The PDK used here is ASAP7 with modified .lib files: the timing, capacitance and power values were changed, while the .lef, .gds and wire RC files are unchanged. All results below are for the modified .lib, and differ from what the original PDK gives.

## src/rtl/mult_nibble_seq_ctrl.sv

```systemverilog
// Sequencing controller: builds a W x W unsigned product by stepping one shared external
// 4x4 multiplier over every nibble pair. Optional zero-operand bypass: MULT_NIBBLE_ZERO_SKIP_EN.
module mult_nibble_seq_ctrl #(
    parameter int W = 8
) (
    input  logic           clk,
    input  logic           rst_n,
    input  logic           in_valid,
    output logic           in_ready,
    input  logic [W-1:0]   in_a,
    input  logic [W-1:0]   in_b,
    output logic           out_valid,
    input  logic           out_ready,
    output logic [2*W-1:0] out_prod,
    output logic [3:0]     mul_a,
    output logic [3:0]     mul_b,
    input  logic [7:0]     mul_p,
    output logic           mul_en,
    output logic           busy
);

    localparam int NN = W / 4;
    localparam int IW = (NN > 1) ? $clog2(NN) : 1;
    localparam int NE = 2 ** IW;
    localparam int PW = 2 * W;
    localparam int SW = $clog2(PW);
    localparam logic [IW-1:0] LAST = IW'(NN - 1);

    typedef enum logic [1:0] {
        IDLE,
        RUN,
        DONE
    } state_t;

    state_t          r_state;
    state_t          w_state_next;
    logic [W-1:0]    r_a;
    logic [W-1:0]    r_b;
    logic [PW-1:0]   r_acc;
    logic [IW-1:0]   r_i;
    logic [IW-1:0]   r_j;

    logic [3:0]      w_a_nib [NE];
    logic [3:0]      w_b_nib [NE];
    logic            w_accept;
    logic            w_zero_op;
    logic            w_last;
    logic [IW:0]     w_pair_sum;
    logic [SW-1:0]   w_shamt;
    logic [PW-1:0]   w_term;

    // Nibble tables padded to a power of two so the index never selects past the operand.
    generate
        for (genvar gi = 0; gi < NE; gi++) begin : g_nib
            if (gi < NN) begin : g_real
                assign w_a_nib[gi] = r_a[4*gi +: 4];
                assign w_b_nib[gi] = r_b[4*gi +: 4];
            end else begin : g_pad
                assign w_a_nib[gi] = 4'h0;
                assign w_b_nib[gi] = 4'h0;
            end
        end
    endgenerate

    assign w_accept = in_valid && (r_state == IDLE);

`ifdef MULT_NIBBLE_ZERO_SKIP_EN
    assign w_zero_op = (in_a == '0) || (in_b == '0);
`else
    assign w_zero_op = 1'b0;
`endif

    assign w_last     = (r_i == LAST) && (r_j == LAST);
    assign w_pair_sum = {1'b0, r_i} + {1'b0, r_j};
    assign w_shamt    = SW'({w_pair_sum, 2'b00});
    assign w_term     = PW'(mul_p) << w_shamt;
    assign out_prod   = r_acc;

    always_ff @(posedge clk) begin
        if (!rst_n) begin
            r_state <= IDLE;
        end else begin
            r_state <= w_state_next;
        end
    end

    always_comb begin
        w_state_next = r_state;
        in_ready     = 1'b0;
        out_valid    = 1'b0;
        busy         = 1'b1;
        mul_en       = 1'b0;
        mul_a        = 4'h0;
        mul_b        = 4'h0;
        case (r_state)
            IDLE: begin
                in_ready = 1'b1;
                busy     = 1'b0;
                if (w_accept) begin
                    w_state_next = w_zero_op ? DONE : RUN;
                end
            end
            RUN: begin
                mul_en = 1'b1;
                mul_a  = w_a_nib[r_i];
                mul_b  = w_b_nib[r_j];
                if (w_last) begin
                    w_state_next = DONE;
                end
            end
            DONE: begin
                out_valid = 1'b1;
                if (out_ready) begin
                    w_state_next = IDLE;
                end
            end
            default: begin
                w_state_next = IDLE;
            end
        endcase
    end

    // Datapath: i is the outer (multiplicand) index, j the inner (multiplier) index.
    always_ff @(posedge clk) begin
        if (!rst_n) begin
            r_a   <= '0;
            r_b   <= '0;
            r_acc <= '0;
            r_i   <= '0;
            r_j   <= '0;
        end else begin
            case (r_state)
                IDLE: begin
                    if (w_accept) begin
                        r_a   <= in_a;
                        r_b   <= in_b;
                        r_acc <= '0;
                        r_i   <= '0;
                        r_j   <= '0;
                    end
                end
                RUN: begin
                    r_acc <= r_acc + w_term;
                    if (r_j == LAST) begin
                        r_j <= '0;
                        r_i <= r_i + 1'b1;
                    end else begin
                        r_j <= r_j + 1'b1;
                    end
                end
                default: begin
                end
            endcase
        end
    end

endmodule

```

## config.mk

```make
export PLATFORM = asap7
export DESIGN_NAME = mult_nibble_seq_ctrl
export DESIGN_NICKNAME = d
export VERILOG_FILES = /design/src/rtl/mult_nibble_seq_ctrl.sv
export SDC_FILE = /design/constraint.sdc
export NUM_CORES = 1
export LEC_CHECK = 0
export BUFFER_PORTS_ARGS = -buffer_cell BUFx2_ASAP7_75t_R
export CAP_MARGIN = 25
export CORE_ASPECT_RATIO = 1.5
export CORE_UTILIZATION = 44
export CORNER = TC
export CTS_BUF_LIST = BUFx4_ASAP7_75t_R BUFx8_ASAP7_75t_R
export CTS_CLUSTER_DIAMETER = 8
export DETAILED_ROUTE_END_ITERATION = 8
export PLACE_DENSITY = 0.66
export SLEW_MARGIN = 10
export SYNTH_ARGS = -nofsm -noshare
export SYNTH_HDL_FRONTEND = slang
export SYNTH_SLANG_ARGS = --single-unit
export TC_NLDM_LIB_FILES = /design/modified/asap7sc7p5t_AO_RVT_TT_nldm_211120.lib /design/modified/asap7sc7p5t_INVBUF_RVT_TT_nldm_220122.lib /design/modified/asap7sc7p5t_OA_RVT_TT_nldm_211120.lib /design/modified/asap7sc7p5t_SIMPLE_RVT_TT_nldm_211120.lib /design/modified/asap7sc7p5t_SEQ_RVT_TT_nldm_220123.lib
```

## constraint.sdc

```tcl
# times in ps, capacitances in fF
create_clock -name clk -period 1090 [get_ports clk]
set_input_delay 0 -clock clk [delete_from_list [all_inputs] [get_ports clk]]
set_output_delay 0 -clock clk [all_outputs]
set_load 2 [all_outputs]
```

## asap7_excerpts/config.mk

```make
# Excerpt of asap7/config.mk
# The design's config.mk overrides what is set with ?=.
export DONT_USE_CELLS          = *x1p*_ASAP7* *xp*_ASAP7*
export DONT_USE_CELLS          += SDF* ICG*
export PLACE_DENSITY ?= 0.60
export MIN_ROUTING_LAYER       ?= M2
export MIN_CLK_ROUTING_LAYER   ?= M4
export MAX_ROUTING_LAYER       ?= M7
```

## asap7_excerpts/tech.lef

```lef
# Excerpt of asap7/lef/asap7_tech_1x_201209.lef
LAYER M2
  TYPE ROUTING ;
  DIRECTION HORIZONTAL ;
  WIDTH 0.018 ;
  PITCH 0.045 0.036 ;
END M2
LAYER M3
  TYPE ROUTING ;
  DIRECTION VERTICAL ;
  PITCH 0.036 ;
  WIDTH 0.018 ;
END M3
LAYER M4
  TYPE ROUTING ;
  DIRECTION HORIZONTAL ;
  PITCH 0.048 ;
  WIDTH 0.024 ;
END M4
LAYER M5
  TYPE ROUTING ;
  DIRECTION VERTICAL ;
  PITCH 0.048 ;
  WIDTH 0.024 ;
END M5
LAYER M6
  TYPE ROUTING ;
  DIRECTION HORIZONTAL ;
  PITCH 0.064 ;
  WIDTH 0.032 ;
END M6
LAYER M7
  TYPE ROUTING ;
  DIRECTION VERTICAL ;
  PITCH 0.064 ;
  WIDTH 0.032 ;
  TYPE ROUTING ;
  DIRECTION VERTICAL ;
END M7
# Excerpt of asap7/lef/asap7sc7p5t_28_R_1x_220121a.lef
SITE asap7sc7p5t
  CLASS CORE ;
  SIZE 0.054 BY 0.270 ;
END asap7sc7p5t
```

## asap7_excerpts/setRC.tcl

```tcl
# Excerpt of asap7/setRC.tcl
# kohm/um and fF/um, for estimates until the routed wires are extracted.
set_layer_rc -layer M2 -resistance 4.62311E-02 -capacitance 1.84542E-01
set_layer_rc -layer M3 -resistance 3.63251E-02 -capacitance 1.53955E-01
set_layer_rc -layer M4 -resistance 2.03083E-02 -capacitance 1.89434E-01
set_layer_rc -layer M5 -resistance 1.93005E-02 -capacitance 1.71593E-01
set_layer_rc -layer M6 -resistance 1.18619E-02 -capacitance 1.76146E-01
set_layer_rc -layer M7 -resistance 1.25311E-02 -capacitance 1.47030E-01
set_wire_rc -signal -resistance 3.23151E-02 -capacitance 1.73323E-01
set_wire_rc -clock -resistance 5.13971E-02 -capacitance 1.44549E-01
```

## asap7_excerpts/modified/cells.lib

```liberty
/* modified .lib: these are not the original PDK's values */
/* An excerpt, not the whole library; the values are the modified ones that the flow read. It holds,
   for a selection of cell families, the type with the most instances after synthesis of run 1. Some
   cells of the worst setup path after layout of run 1 are included. Delay tables are given for some
   arcs of that path, cut to the rows and columns near its slews and loads. Of an arc's conditions,
   only those that set its delay on the path are kept. The other tables are samples, cut to their
   first index points. Units and nominal conditions, the same in each file, are given once. Other
   cells, attributes and tables are omitted. */
/* /design/modified/asap7sc7p5t_AO_RVT_TT_nldm_211120.lib (modified) */
library (asap7sc7p5t_AO_RVT_TT_nldm_211120) {
  delay_model : table_lookup;
  capacitive_load_unit (1,ff);
  leakage_power_unit : "1pW";
  time_unit : "1ps";
  voltage_unit : "1V";
  input_threshold_pct_fall : 50;
  input_threshold_pct_rise : 50;
  nom_voltage : 0.7;
  output_threshold_pct_fall : 50;
  output_threshold_pct_rise : 50;
  slew_lower_threshold_pct_fall : 10;
  slew_lower_threshold_pct_rise : 10;
  slew_upper_threshold_pct_fall : 90;
  slew_upper_threshold_pct_rise : 90;
  lu_table_template (delay_template_7x7_x1) {
    variable_1 : input_net_transition;
    variable_2 : total_output_net_capacitance;
  }
  cell (AO21x1_ASAP7_75t_R) {
    area : 0.08748;
    leakage_power () {
      value : 225.679;
    }
    pin (Y) {
      direction : output;
      function : "(A1 * A2) + (B)";
      max_capacitance : 46.08;
    }
    pin (A1) {
      direction : input;
      capacitance : 0.589387;
      rise_capacitance : 0.589387;
      fall_capacitance : 0.580328;
    }
    pin (A2) {
      direction : input;
      capacitance : 0.604221;
      rise_capacitance : 0.604221;
      fall_capacitance : 0.603787;
    }
    pin (B) {
      direction : input;
      capacitance : 0.604981;
      rise_capacitance : 0.598381;
      fall_capacitance : 0.604981;
    }
  }
  cell (AOI22x1_ASAP7_75t_R) {
    area : 0.1458;
    pin (Y) {
      direction : output;
      function : "(!A1 * !B1) + (!A1 * !B2) + (!A2 * !B1) + (!A2 * !B2)";
      max_capacitance : 46.08;
      timing () {
        related_pin : "B1";
        timing_sense : negative_unate;
        timing_type : combinational;
        when : "(!A1 * A2 * B2)";
        cell_rise (delay_template_7x7_x1) {
          index_1 ("10, 20, 40");
          index_2 ("2.88, 5.76");
          values ( \
            "19.5144, 29.2462", \
            "21.8753, 31.6389", \
            "26.4558, 36.2316" \
          );
        }
      }
    }
    pin (A1) {
      direction : input;
      capacitance : 1.13553;
      rise_capacitance : 1.13553;
      fall_capacitance : 1.11691;
    }
    pin (A2) {
      direction : input;
      capacitance : 1.2778;
      rise_capacitance : 1.27773;
      fall_capacitance : 1.2778;
    }
    pin (B1) {
      direction : input;
      capacitance : 1.0361;
      rise_capacitance : 1.0361;
      fall_capacitance : 1.0351;
    }
    pin (B2) {
      direction : input;
      capacitance : 1.18863;
      rise_capacitance : 1.17378;
      fall_capacitance : 1.18863;
    }
  }
}
/* /design/modified/asap7sc7p5t_INVBUF_RVT_TT_nldm_220122.lib (modified) */
library (asap7sc7p5t_INVBUF_RVT_TT_nldm_211120) {
  lu_table_template (delay_template_7x7_x1) {
    variable_1 : input_net_transition;
    variable_2 : total_output_net_capacitance;
  }
  cell (BUFx2_ASAP7_75t_R) {
    area : 0.0729;
    leakage_power () {
      value : 121.419;
    }
    pin (Y) {
      direction : output;
      function : "A";
      max_capacitance : 92.16;
      timing () {
        related_pin : "A";
        timing_sense : positive_unate;
        timing_type : combinational;
        cell_rise (delay_template_7x7_x1) {
          index_1 ("5, 10");
          index_2 ("1.44, 2.88, 5.76");
          values ( \
            "18.3388, 21.9293, 28.3994", \
            "20.2639, 23.7789, 30.3676" \
          );
        }
      }
    }
    pin (A) {
      direction : input;
      capacitance : 0.496879;
      rise_capacitance : 0.496879;
      fall_capacitance : 0.496834;
    }
  }
  cell (INVx1_ASAP7_75t_R) {
    area : 0.04374;
    leakage_power () {
      value : 50.1356;
    }
    pin (Y) {
      direction : output;
      function : "!A";
      max_capacitance : 46.08;
      timing () {
        related_pin : "A";
        timing_sense : negative_unate;
        timing_type : combinational;
        cell_fall (delay_template_7x7_x1) {
          index_1 ("160, 320");
          index_2 ("1.44, 2.88, 5.76, 11.52");
          values ( \
            "26.5531, 37.7107, 54.1691, 78.3098", \
            "34.4241, 49.7973, 72.5291, 105.976" \
          );
        }
      }
    }
    pin (A) {
      direction : input;
      capacitance : 0.489743;
      rise_capacitance : 0.489743;
      fall_capacitance : 0.489521;
    }
  }
}
/* /design/modified/asap7sc7p5t_OA_RVT_TT_nldm_211120.lib (modified) */
library (asap7sc7p5t_OA_RVT_TT_nldm_211120) {
  lu_table_template (delay_template_7x7_x1) {
    variable_1 : input_net_transition;
    variable_2 : total_output_net_capacitance;
  }
  power_lut_template (power_template_7x7_x1) {
    variable_1 : input_transition_time;
    variable_2 : total_output_net_capacitance;
  }
  cell (OA211x2_ASAP7_75t_R) {
    area : 0.11664;
    leakage_power () {
      value : 221.824;
    }
    pin (Y) {
      direction : output;
      function : "(A1 * B * C) + (A2 * B * C)";
      max_capacitance : 92.16;
      internal_power () {
        related_pin : "C";
        when : "(!A1 * A2 * B)";
        rise_power (power_template_7x7_x1) {
          index_1 ("5, 10, 20");
          index_2 ("1.44, 2.88, 5.76");
          values ( \
            "0.127716, 0.131911, 0.137271", \
            "0.126378, 0.130668, 0.136396", \
            "0.125425, 0.129386, 0.13477" \
          );
        }
      }
    }
    pin (A1) {
      direction : input;
      capacitance : 0.571068;
      rise_capacitance : 0.565254;
      fall_capacitance : 0.571068;
    }
    pin (A2) {
      direction : input;
      capacitance : 0.604782;
      rise_capacitance : 0.604482;
      fall_capacitance : 0.604782;
    }
    pin (B) {
      direction : input;
      capacitance : 0.46076;
      rise_capacitance : 0.46076;
      fall_capacitance : 0.453432;
    }
    pin (C) {
      direction : input;
      capacitance : 0.473211;
      rise_capacitance : 0.473211;
      fall_capacitance : 0.463152;
    }
  }
  cell (OA21x2_ASAP7_75t_R) {
    area : 0.10206;
    pin (Y) {
      direction : output;
      function : "(A1 * B) + (A2 * B)";
      max_capacitance : 92.16;
      timing () {
        related_pin : "A2";
        timing_sense : positive_unate;
        timing_type : combinational;
        cell_fall (delay_template_7x7_x1) {
          index_1 ("5, 10");
          index_2 ("1.44, 2.88, 5.76");
          values ( \
            "25.4121, 29.1071, 35.2491", \
            "26.8707, 30.5777, 36.7044" \
          );
        }
      }
    }
    pin (A1) {
      direction : input;
      capacitance : 0.64898;
      rise_capacitance : 0.64016;
      fall_capacitance : 0.64898;
    }
    pin (A2) {
      direction : input;
      capacitance : 0.684322;
      rise_capacitance : 0.683191;
      fall_capacitance : 0.684322;
    }
    pin (B) {
      direction : input;
      capacitance : 0.670005;
      rise_capacitance : 0.670005;
      fall_capacitance : 0.66118;
    }
  }
}
/* /design/modified/asap7sc7p5t_SIMPLE_RVT_TT_nldm_211120.lib (modified) */
library (asap7sc7p5t_SIMPLE_RVT_TT_nldm_211120) {
  lu_table_template (delay_template_7x7_x1) {
    variable_1 : input_net_transition;
    variable_2 : total_output_net_capacitance;
  }
  power_lut_template (power_template_7x7_x1) {
    variable_1 : input_transition_time;
    variable_2 : total_output_net_capacitance;
  }
  cell (AND2x2_ASAP7_75t_R) {
    area : 0.08748;
    leakage_power () {
      value : 191.726;
    }
    pin (Y) {
      direction : output;
      function : "(A * B)";
      max_capacitance : 92.16;
      timing () {
        related_pin : "A";
        timing_sense : positive_unate;
        timing_type : combinational;
        cell_rise (delay_template_7x7_x1) {
          index_1 ("5, 10, 20");
          index_2 ("1.44, 2.88, 5.76");
          values ( \
            "13.7351, 16.2679, 20.6683", \
            "14.5913, 17.1164, 21.5337", \
            "16.2231, 18.7438, 23.1499" \
          );
        }
      }
    }
    pin (A) {
      direction : input;
      capacitance : 0.531659;
      rise_capacitance : 0.531659;
      fall_capacitance : 0.517113;
    }
    pin (B) {
      direction : input;
      capacitance : 0.578954;
      rise_capacitance : 0.578627;
      fall_capacitance : 0.578954;
    }
  }
  cell (MAJx2_ASAP7_75t_R) {
    area : 0.13122;
    leakage_power () {
      value : 218.272;
    }
    pin (Y) {
      direction : output;
      function : "(A * B) + (A * C) + (B * C)";
      max_capacitance : 92.16;
      timing () {
        related_pin : "A";
        timing_sense : positive_unate;
        timing_type : combinational;
        cell_rise (delay_template_7x7_x1) {
          index_1 ("5, 10, 20");
          index_2 ("1.44, 2.88, 5.76");
          values ( \
            "13.9562, 16.4326, 20.6375", \
            "14.9062, 17.3777, 21.5824", \
            "16.9894, 19.4513, 23.6554" \
          );
        }
      }
    }
    pin (A) {
      direction : input;
      capacitance : 0.633475;
      rise_capacitance : 0.633089;
      fall_capacitance : 0.633475;
    }
    pin (B) {
      direction : input;
      capacitance : 1.19537;
      rise_capacitance : 1.1859;
      fall_capacitance : 1.19537;
    }
    pin (C) {
      direction : input;
      capacitance : 1.01655;
      rise_capacitance : 1.01655;
      fall_capacitance : 1.01567;
    }
  }
  cell (NAND2x1_ASAP7_75t_R) {
    area : 0.08748;
    leakage_power () {
      value : 135.941;
    }
    pin (Y) {
      direction : output;
      function : "(!A) + (!B)";
      max_capacitance : 46.08;
    }
    pin (A) {
      direction : input;
      capacitance : 0.92087;
      rise_capacitance : 0.92087;
      fall_capacitance : 0.887193;
    }
    pin (B) {
      direction : input;
      capacitance : 0.921008;
      rise_capacitance : 0.919624;
      fall_capacitance : 0.921008;
    }
  }
  cell (NAND3x1_ASAP7_75t_R) {
    area : 0.16038;
    pin (Y) {
      direction : output;
      function : "(!A) + (!B) + (!C)";
      max_capacitance : 46.08;
      timing () {
        related_pin : "B";
        timing_sense : negative_unate;
        timing_type : combinational;
        cell_rise (delay_template_7x7_x1) {
          index_1 ("5, 10, 20");
          index_2 ("0.72, 1.44");
          values ( \
            "8.62638, 10.7215", \
            "9.76654, 11.8949", \
            "12.2788, 14.4179" \
          );
        }
      }
    }
    pin (A) {
      direction : input;
      capacitance : 1.20303;
      rise_capacitance : 1.20202;
      fall_capacitance : 1.20303;
    }
    pin (B) {
      direction : input;
      capacitance : 1.17211;
      rise_capacitance : 1.17211;
      fall_capacitance : 1.12267;
    }
    pin (C) {
      direction : input;
      capacitance : 1.12344;
      rise_capacitance : 1.12344;
      fall_capacitance : 1.06933;
    }
  }
  cell (NOR2x1_ASAP7_75t_R) {
    area : 0.08748;
    leakage_power () {
      value : 129.659;
    }
    pin (Y) {
      direction : output;
      function : "(!A * !B)";
      max_capacitance : 46.08;
      timing () {
        related_pin : "A";
        timing_sense : negative_unate;
        timing_type : combinational;
        cell_rise (delay_template_7x7_x1) {
          index_1 ("5, 10");
          index_2 ("0.72, 1.44, 2.88");
          values ( \
            "9.4011, 12.243, 17.8417", \
            "10.9242, 13.7885, 19.4163" \
          );
        }
      }
    }
    pin (A) {
      direction : input;
      capacitance : 1.02139;
      rise_capacitance : 0.983018;
      fall_capacitance : 1.02139;
    }
    pin (B) {
      direction : input;
      capacitance : 1.03752;
      rise_capacitance : 1.03752;
      fall_capacitance : 1.035;
    }
  }
  cell (OR2x2_ASAP7_75t_R) {
    area : 0.08748;
    leakage_power () {
      value : 165.205;
    }
    pin (Y) {
      direction : output;
      function : "(A) + (B)";
      max_capacitance : 92.16;
      timing () {
        related_pin : "A";
        timing_sense : positive_unate;
        timing_type : combinational;
        cell_fall (delay_template_7x7_x1) {
          index_1 ("10, 20");
          index_2 ("1.44, 2.88");
          values ( \
            "27.1332, 30.899", \
            "29.9963, 33.7645" \
          );
        }
      }
    }
    pin (A) {
      direction : input;
      capacitance : 0.435777;
      rise_capacitance : 0.426094;
      fall_capacitance : 0.435777;
    }
    pin (B) {
      direction : input;
      capacitance : 0.447857;
      rise_capacitance : 0.447857;
      fall_capacitance : 0.446821;
    }
  }
  cell (XNOR2x2_ASAP7_75t_R) {
    area : 0.16038;
    leakage_power () {
      value : 241.268;
    }
    pin (Y) {
      direction : output;
      function : "(A * B) + (!A * !B)";
      max_capacitance : 92.16;
      timing () {
        related_pin : "B";
        timing_sense : negative_unate;
        timing_type : combinational;
        when : "!A";
        cell_fall (delay_template_7x7_x1) {
          index_1 ("40, 80");
          index_2 ("1.44, 2.88");
          values ( \
            "39.6321, 43.0537", \
            "44.9236, 48.3205" \
          );
        }
      }
      internal_power () {
        related_pin : "B";
        when : "!A";
        rise_power (power_template_7x7_x1) {
          index_1 ("5, 10");
          index_2 ("1.44, 2.88, 5.76");
          values ( \
            "0.318299, 0.323394, 0.3284", \
            "0.315726, 0.320609, 0.325432" \
          );
        }
      }
    }
    pin (A) {
      direction : input;
      capacitance : 0.933749;
      rise_capacitance : 0.929657;
      fall_capacitance : 0.933749;
    }
    pin (B) {
      direction : input;
      capacitance : 0.902734;
      rise_capacitance : 0.902734;
      fall_capacitance : 0.802339;
    }
  }
}
/* /design/modified/asap7sc7p5t_SEQ_RVT_TT_nldm_220123.lib (modified) */
library (asap7sc7p5t_SEQ_RVT_TT_nldm_220123) {
  lu_table_template (delay_template_7x7) {
    variable_1 : input_net_transition;
    variable_2 : total_output_net_capacitance;
  }
  power_lut_template (passive_power_template_7x1) {
    variable_1 : input_transition_time;
  }
  cell (DFFHQNx1_ASAP7_75t_R) {
    area : 0.2916;
    leakage_power () {
      value : 213.655;
    }
    pin (QN) {
      direction : output;
      function : "IQN";
      max_capacitance : 46.08;
      timing () {
        related_pin : "CLK";
        timing_sense : non_unate;
        timing_type : rising_edge;
        cell_rise (delay_template_7x7) {
          index_1 ("10, 20, 40");
          index_2 ("11.52, 23.04");
          values ( \
            "112.14, 164.178", \
            "115.856, 167.899", \
            "122.032, 174.057" \
          );
        }
      }
    }
    pin (CLK) {
      direction : input;
      capacitance : 0.43201;
      rise_capacitance : 0.431765;
      fall_capacitance : 0.43201;
      internal_power () {
        when : "(!D * !QN)";
        fall_power (passive_power_template_7x1) {
          index_1 ("5, 10, 20");
          values ( \
            "0.447593, 0.444916, 0.440315" \
          );
        }
      }
    }
    pin (D) {
      direction : input;
      capacitance : 0.508528;
      rise_capacitance : 0.508528;
      fall_capacitance : 0.505692;
    }
    ff (IQN,IQNN) {
      clocked_on : "CLK";
      next_state : "!D";
    }
  }
}
```

# results with the modified .lib
## Word-level counts from Yosys, hierarchy flattened

Cells that the tools add are included.

- Register bits: 36
- Latch bits: 0
- Memory bits (writable): 0
- Memory bits (read-only): 0
- Input bits: 28
- Word-level logic and storage cells: 52
- Memories kept: 0

- Add/subtract/negate cells: 4
- Multiply operators: 0
- Div/mod/pow operators: 0
- Order comparisons: 2
- Equality and inequality tests: 6
- Shifts and indexed selects: 1
- Mux-type cells: 23
- Bitwise logic cells: 2
- Reductions and logical operators: 8

Operators by type and width:

| operator | count |
|---|---|
| 4-bit two-way mux | 8 |
| 16-bit one-hot mux with 2 select lines | 1 |
| 16-bit adder | 1 |
| 16-bit two-way mux | 1 |
| 8-bit by 4-bit left shift with 16-bit output | 1 |
| 2-bit inequality test, second input constant | 4 |
| 1-bit two-way mux | 7 |
| 2-bit two-way mux | 3 |
| 2-bit one-hot mux with 3 select lines | 1 |
| 3-bit AND reduction | 2 |
| 2-bit greater-or-equal comparator, second input constant | 2 |
| 1-bit inverter with 2-bit output | 2 |
| 1-bit one-hot mux with 2 select lines | 2 |
| 2-bit AND reduction | 2 |
| 1-bit adder, second input constant | 2 |
| 1-bit by 1-bit adder with 2-bit output | 1 |
| 2-bit by 1-bit equality test with 1-bit output, second input constant | 1 |
| 2-bit equality test, second input constant | 1 |
| 1-bit logical AND | 2 |
| 2-bit zero test | 1 |
| 2-bit nonzero test | 1 |

## Longest topological paths before layout

Gate-level depths: netlist of run 1.

- Depth after elaboration: 5
- Gate-level depth with buffers: 11
- Depth with buffers taken out: 9

## Worst setup path before layout of run 1

No wires, ideal clock.

- Kind: register -> register
- Start: register r_i
- End: register r_acc[12], in the netlist out_prod[12]
- Arrival time: 334.0 ps
- Data required time: 1,066.6 ps
- Slack: 732.6 ps
- Stages on the path, launching flop included: 11
- Cells stage by stage: DFFHQNx1 BUFx6f XOR2x2 AO22x1 XNOR2x2 AO211x2 AND2x4 OA21x2 OA21x2 OR4x1 NAND3x1

- Longest elaborated chain between the ends: 4

RTL lines:

| what | RTL line | source |
|---|---|---|
| start, declared | 40 | `logic [IW-1:0] r_i;` |
| start signal, assigned | 146 | `r_i <= r_i + 1'b1;` |
| 1-bit by 1-bit adder with 2-bit output | 74 | `assign w_pair_sum = {1'b0, r_i} + {1'b0, r_j};` |
| 8-bit by 4-bit left shift with 16-bit output | 76 | `assign w_term = PW'(mul_p) << w_shamt;` |
| 16-bit adder | 143 | `r_acc <= r_acc + w_term;` |
| 16-bit one-hot mux with 2 select lines | 132 | `case (r_state)` |
| end signal, assigned | 143 |  |
| end, declared | 39 | `logic [PW-1:0] r_acc;` |

Every way passes these cells.
A chain may end at the register's enable or synchronous reset.

## Worst setup path in the final report of run 1

Ends and elaborated chain as after synthesis.

## Cells and area after synthesis of run 1, for the excerpt's cell types

Cells by type:

| cell | count | area of all instances (µm²) |
|---|---|---|
| INVx1 | 38 | 1.662 |
| DFFHQNx1 | 36 | 10.498 |
| NAND2x1 | 34 | 2.974 |
| OA211x2 | 29 | 3.383 |
| AND2x2 | 27 | 2.362 |
| AO21x1 | 22 | 1.925 |
| XNOR2x2 | 21 | 3.368 |
| BUFx2 | 18 | 1.312 |
| OA21x2 | 15 | 1.531 |
| MAJx2 | 9 | 1.181 |
| OR2x2 | 8 | 0.700 |
| NOR2x1 | 6 | 0.525 |
| AOI22x1 | 3 | 0.437 |
| NAND3x1 | 1 | 0.160 |
| types not in the excerpt (24) | 81 | 9.827 |
| total | 348 | 41.845 |

## Cell delays on the worst setup path of the routed design of run 1

Loads are pin plus wire capacitance. Wire resistance can move a delay away from a plain table lookup.

- Kind: register -> register
- Clock arrival at the launching flip-flop: 59.7 ps

Arc by arc:

| cell | pins | edges | input wire delay (ps) | slew at the input (ps) | fanout | load (fF) | arc delay (ps) | output arrival (ps) |
|---|---|---|---|---|---|---|---|---|
| DFFHQNx1 | CLK to QN | rise to rise | 0.0 | 25.2 | 26 | 21.01 | 159.0 | 218.7 |
| INVx1 | A to Y | rise to fall | 1.8 | 227.7 | 5 | 3.54 | 47.1 | 267.6 |
| AO21x1 | A1 to Y | fall to fall | 0.1 | 59.0 | 2 | 2.26 | 34.5 | 302.3 |
| AOI22x1 | B1 to Y | fall to rise | 0.1 | 18.6 | 4 | 3.19 | 22.5 | 324.8 |
| XNOR2x2 | B to Y | rise to fall | 0.2 | 54.2 | 2 | 1.57 | 41.8 | 366.8 |
| OR2x2 | A to Y | fall to fall | 0.1 | 12.3 | 1 | 0.80 | 26.1 | 393.0 |
| OA21x2 | A2 to Y | fall to fall | 0.1 | 9.8 | 3 | 3.06 | 30.8 | 423.8 |
| OA21x2 | A1 to Y | fall to fall | 0.4 | 18.3 | 3 | 2.73 | 32.4 | 456.6 |
| OR4x1 | C to Y | fall to fall | 0.1 | 17.0 | 1 | 1.17 | 45.1 | 501.8 |
| NAND3x1 | B to Y | fall to rise | 0.1 | 19.3 | 1 | 0.67 | 12.0 | 513.8 |

- Arrival time: 513.8 ps
- Data required time: 1,138.3 ps
- Slack: 624.4 ps

# results with the modified .lib
==> flow_metrics.py, run 1 <==
metrics = {
    "power": {
        "pwr-share-clk": 0.235,
        "seqPwrFrac": 0.402,
        "pwr-share-comb": 0.363,
        "leakage_nw": 54.0,
        "power_density_mw_per_mm2": 1780,
        "p_int_uw": 53.1,
        "worst_ir_drop_vdd_v": 0.000656,
        "switching_share": 0.401,
        "p_sw_uw": 35.6,
    },
    "detailed_routing": {
        "dr.pass1.iters": 4,
        "vias_per_cell": 6.78,
        "wl_per_cell_um": 1.83,
        "drt_iter0_drc": 78,
        "drt-total-wl_um": 939,
        "route.detailed.drc": 0,
        "ant_nets": 0,
        "vias": 3471,
    },
    "cts": {
        "cts_setup_buffers": 0,
        "clk_latency_ps": 61,
        "cts_tree": "done",
        "clkSinkCount": 36,
        "cts_buffers": 5,
        "cts_hold_buf": 35,
        "path_clk_slew_ps": 26,
        "cts_max_path_buffers": 2,
        "htree_levels": 2,
        "postCtsResizedCells": 0,
        "cts-root-buf": "BUFx4",
    },
    "timing": {
        "setup-tns-final_ps": 0,
        "maxSlewHeadroom": 0.288,
        "worst_pin_slew_ps": 228,
        "finClkSkew_ps": 3.46,
        "fmax_mhz": 2150,
        "hold_violations": 0,
        "rsz0062_at_grt": "no",
        "maxSlewViolCount": 0,
        "post-route-min-period_ps": 466,
        "worst_slack_ps": 624,
        "fin_crit_sh": 0.427,
        "setup_viol": 0,
    },
    "worst_setup_path": {
        "required_ps": 1138,
        "critPathCaptureType": "register",
        "worstSetupStartpointType": "register",
        "worstPathMaxFanout": 26,
        "r2r_setup_slack_ps": 624,
        "r2r-start": "r_i",
        "r2r-end": "out_prod[12]",
        "reg2regPathDepth": 9,
        "crit_type": "register to register",
        "crit_arrival_ps": 514,
    },
    "synthesis": {
        "synth_ff_type": "DFFHQNx1",
        "avgSynthCellArea_um2": 0.120,
        "ys_seq_elements": 36,
        "syn-instance-count": 348,
        "synth_top_area_frac": 0.251,
        "ys_types": 38,
        "synth_area_leaders": "DFFHQNx1, OA211x2, XNOR2x2",
        "synth_fp_nets": 376,
        "synthTopCellsByCount": "INVx1, DFFHQNx1, NAND2x1, OA211x2, AND2x2",
        "ys.warnings.count": 1,
        "syn_area_um2": 41.8,
        "ys_seq_area_frac": 0.251,
        "synthArstFlopShare": 0,
        "yosysMostFrequentCell": "INVx1",
        "synth_top_cell_by_area": "DFFHQNx1",
    },
    "global_routing": {
        "grt_max_degree": 43,
        "grt_pass1_wl_um": 1530,
        "grt_pass1_vias": 3380,
        "grt_overflow": 0,
        "grt_usage": 0.0849,
    },
    "place": {
        "portBuffers": 55,
        "dp_slack_ps": 623,
        "place.gp.congestion": 0.585,
        "hpwl_um": 693,
    },
    "worst_hold_path": {
        "hold_end": "r_a[1]",
        "min_path_cells": 4,
        "min-delay-start": "in_a[1]",
        "hp-class": "input pin to register",
    },
    "run_status": {
        "outcome": "completed",
    },
    "finish": {
        "seqCellArea_um2": 10.5,
        "antenna_cells": 0,
        "multiInputGateArea_um2": 27.7,
        "synthToLayoutAreaGrowth_pct": 19.2,
        "fillCellCount": 545,
        "final_nets": 453,
        "drive_gt1_frac": 0.509,
        "utilization": 0.545,
    },
    "floorplanning": {
        "start_util": 0.457,
        "design.core.area_um2": 91.5,
        "ios": 56,
        "rows": 43,
        "die_area_um2": 139,
        "die_x_um": 9.96,
        "die_y_um": 13.9,
    },
    "flow_run": {
        "cap_violations": 0,
    },
}
-- cells by family after synthesis --
kind of cell	synth area share
AOI/OAI and AO/OA	0.290
xor gates and xnor gates	0.0965
adders and majority gates	0.0282
buffers and inverters	0.0861
DFF	0.251
and+or+nand+nor	0.249
-- cells in the final DEF (no fill, tap or decap), types with 10 or more instances in the layout --
cell type | Yosys | layout
OA211x2 | 29 | 29
OA21x2 | 15 | 15
AND3x1 | 10 | 10
BUFx2 | 18 | 91
XNOR2x2 | 21 | 21
INVx1 | 38 | 39
DFFHQNx1 | 36 | 36
AND2x2 | 27 | 27
NAND2x1 | 34 | 34
AO21x1 | 22 | 22
-- power groups by stage --
stage          combinational (mW)  sequential (mW)  clock (mW)
6_report                   0.0322           0.0357      0.0208
3_5_place_dp               0.0306           0.0370           0
3_3_place_gp               0.0305           0.0370           0
5_1_grt                    0.0341           0.0359      0.0225
2_1_floorplan              0.0267           0.0358           0
4_1_cts                    0.0322           0.0357      0.0214
-- registers in the layout, summed over array words and instances (netlist names) --
| name | count |
|---|---|
| out_prod | 16 |
| r_i | 1 |
| r_b | 8 |
| r_state | 2 |
| r_a | 8 |
| r_j | 1 |
-- worst max path at each step --
stage | from | endpoint | slack [ps] | cells after the start
finish | r_i | out_prod[12] | 624 | 9
global route | r_i | out_prod[12] | 607 | 9
CTS | r_i | out_prod[12] | 625 | 9
detailed placement | r_i | out_prod[12] | 623 | 9
global placement | r_i | out_prod[12] | 627 | 9
floorplan | r_i | out_prod[12] | 733 | 10
-- metal layers --
metal	GRT usage	vias to the layer above	wire [um]
M1	-	1381	-
M2	0.168	1901	340
M3	0.187	161	494
M4	0.0283	28	79
M5	0.0248	0	25
M6	0	0	0
M7	0	-	0
-- critical path, stage by stage, from the launching register on --
cell and delay, ps:
DFFHQNx1 159, INVx1 47, AO21x1 35, AOI22x1 23
XNOR2x2 42, OR2x2 26, OA21x2 31, OA21x2 32
OR4x1 45, NAND3x1 12
-- metrics by stage --
step	total power [mW]	hold WS, ps	instance area, um^2	std cells
after floorplan	0.0625	15.9	41.8	348
after global placement	0.0675	37.9	46.5	468
after detailed placement	0.0676	38.1	46.5	468
after CTS	0.0892	1.02	49.8	511
after global routing	0.0924	2.30	49.9	512
final	0.0887	5.19	49.9	512
-- final cells by class --
| class | instances | share of cell area |
|---|---|---|
| clock buffer | 5 | 0.0102 |
| inverter | 39 | 0.0348 |
| clock inverter | 3 | 0.00526 |
| multi-input combinational | 252 | 0.556 |
| timing repair buffer | 91 | 0.133 |
| sequential | 36 | 0.210 |
| tap | 86 | 0.0503 |
(Power assumes the default switching activity.)
==> run 2, diff against run 1 <==
- clock period: 1090 -> 440 ps (I/O delays scaled with it)
# results with the modified .lib
==> run 2 against run 1 <==
  * Total power is 150% higher
  * Highest routed layer unchanged
  * Die area stayed put
  * Largest power group unchanged
  * Non-clock buffer count is 6 higher
==> flow_metrics.py, run 2 (same netlist as run 1, synthesis figures left out) <==
metrics = {
    "worst_setup_path": {
        "slowest_delay_ps": 84,
        "worstSetupStartpoint": "r_j",
        "required_ps": 498,
        "worstPathMaxFanout": 18,
        "crit_arrival_ps": 467,
        "r2r-end": "out_prod[11]",
        "critPathCaptureType": "register",
        "crit_type": "register to register",
        "crit_top_cell": "AO21x1",
        "r2r-start": "r_j",
        "r2r_setup_slack_ps": 30,
        "path_cells": "BUFx3, INVx3, OA211x2, OR3x1, AO21x1, AO221x1, AO21x1, AND2x2, OA21x2, OR4x1",
        "worstSetupStartpointType": "register",
        "cpMaxStageDelayCell": "DFFHQNx1",
        "reg2regPathDepth": 10,
    },
    "global_routing": {
        "grt_usage": 0.0852,
        "grt_pass1_wl_um": 1520,
        "grt_overflow": 0,
        "grt_max_degree": 42,
        "grt_pass1_vias": 3409,
    },
    "timing": {
        "setup-tns-final_ps": 0,
        "hold_ws_ps": 3.34,
        "fin_crit_sh": 0.932,
        "hold_violations": 0,
        "post-route-min-period_ps": 410,
        "rsz0062_at_grt": "no",
        "finClkSkew_ps": 3.53,
        "worst_slack_ps": 30.1,
        "setup_viol": 0,
        "maxSlewHeadroom": 0.541,
        "worst_pin_slew_ps": 147,
        "maxSlewViolCount": 0,
        "fmax_mhz": 2440,
    },
    "flow_run": {
        "cap_violations": 0,
    },
    "floorplanning": {
        "die_x_um": 9.96,
        "die_y_um": 13.9,
        "die_area_um2": 139,
        "rows": 43,
        "ios": 56,
        "start_util": 0.457,
        "design.core.area_um2": 91.5,
    },
    "cts": {
        "htree_levels": 2,
        "cts-root-buf": "BUFx4",
        "postCtsResizedCells": 0,
        "clk_latency_ps": 61,
        "cts_tree": "done",
        "cts_buffers": 5,
        "cts_max_path_buffers": 2,
        "path_clk_slew_ps": 26,
        "clkSinkCount": 36,
    },
    "detailed_routing": {
        "ant_nets": 0,
        "wl_per_cell_um": 1.85,
        "drt_iter0_drc": 86,
        "drt-m2-wl_um": 334,
        "m4_length_um": 86,
        "wl_m3_um": 515,
        "route.detailed.drc": 0,
        "dr.pass1.iters": 4,
        "vias_per_cell": 6.76,
        "vias": 3500,
        "drt-total-wl_um": 960,
    },
    "finish": {
        "mostFrequentLayoutCells": "BUFx2, INVx1, DFFHQNx1",
        "synthToLayoutAreaGrowth_pct": 20.5,
        "final_nets": 459,
        "antenna_cells": 0,
        "postLayoutCellArea_um2": 50.4,
        "largest_reg_flops": 16,
        "drive_gt1_frac": 0.516,
        "final_common_cell": "BUFx2",
    },
    "power": {
        "leakage_nw": 54.9,
        "power_density_mw_per_mm2": 4380,
        "seqPwrFrac": 0.391,
        "pwr-share-comb": 0.373,
        "p_sw_uw": 89.4,
        "switching_share": 0.405,
        "p_int_uw": 131,
        "pwr-share-clk": 0.236,
        "worst_ir_drop_vdd_v": 0.00197,
    },
    "place": {
        "portBuffers": 55,
        "dp_slack_ps": 36.7,
        "hpwl_um": 702,
        "place_area_um2": 46.9,
        "place.gp.congestion": 0.597,
    },
    "worst_hold_path": {
        "hold_end": "out_prod[0]",
        "min_path_cells": 4,
        "min-delay-start": "mul_p[0]",
        "hp-class": "input pin to register",
    },
    "run_status": {
        "outcome": "completed",
    },
}
-- run 2: worst max-delay path: cells and delay by family, from the launching register on --
kind,cells,cell delay (ps)
AO/OA/AOI/OAI,5,150
AND/OR/NAND/NOR,3,97
flip-flops,1,84
buffers and inverters,2,71
-- run 2: cell type report --
type                       count  area (um^2)
sequential                    36         10.5
timing repair buffer          97         7.14
multi-input combinational    252         27.7
clock inverter                 3        0.262
tap                           86         2.51
fill                         541         41.1
inverter                      39         1.74
clock buffer                   5        0.510
-- run 2: worst max path at each step --
stage / endpoint / slack [ps] / cells past startpoint
floorplan: out_prod[12] / 83 / 10
global placement: out_prod[11] / 42 / 10
detailed placement: out_prod[11] / 37 / 10
CTS: out_prod[11] / 32 / 10
global route: out_prod[11] / 18 / 10
finish: out_prod[11] / 30 / 10
-- run 2: metrics by stage --
stage,power (mW),instances,utilization
2_1_floorplan,0.155,348,-
3_3_place_gp,0.167,473,0.513
3_5_place_dp,0.168,473,0.513
4_1_cts,0.221,518,0.551
5_1_grt,0.230,518,0.551
6_report,0.221,518,0.551
-- run 2: repair_timing --
item	in CTS	in global routing
hold buffers	37	0
endpoints found under the hold margin	21	0
setup buffers	0	0
-- run 2: metal layers --
| metal | global-route usage | part of all wire | vias up |
|---|---|---|---|
| M1 | - | - | 1393 |
| M2 | 0.164 | 0.35 | 1895 |
| M3 | 0.193 | 0.54 | 190 |
| M4 | 0.0313 | 0.090 | 22 |
| M5 | 0.0209 | 0.025 | 0 |
| M6 | 0 | 0 | 0 |
| M7 | 0 | 0 | - |
-- run 2: power groups by stage --
stage / Combinational [mW] / Sequential [mW] / Clock (mW)
finish: 0.0825 / 0.0864 / 0.0520
global route: 0.0868 / 0.0868 / 0.0561
CTS: 0.0821 / 0.0864 / 0.0529
detailed placement: 0.0783 / 0.0895 / 0
global placement: 0.0780 / 0.0895 / 0
floorplan: 0.0660 / 0.0886 / 0
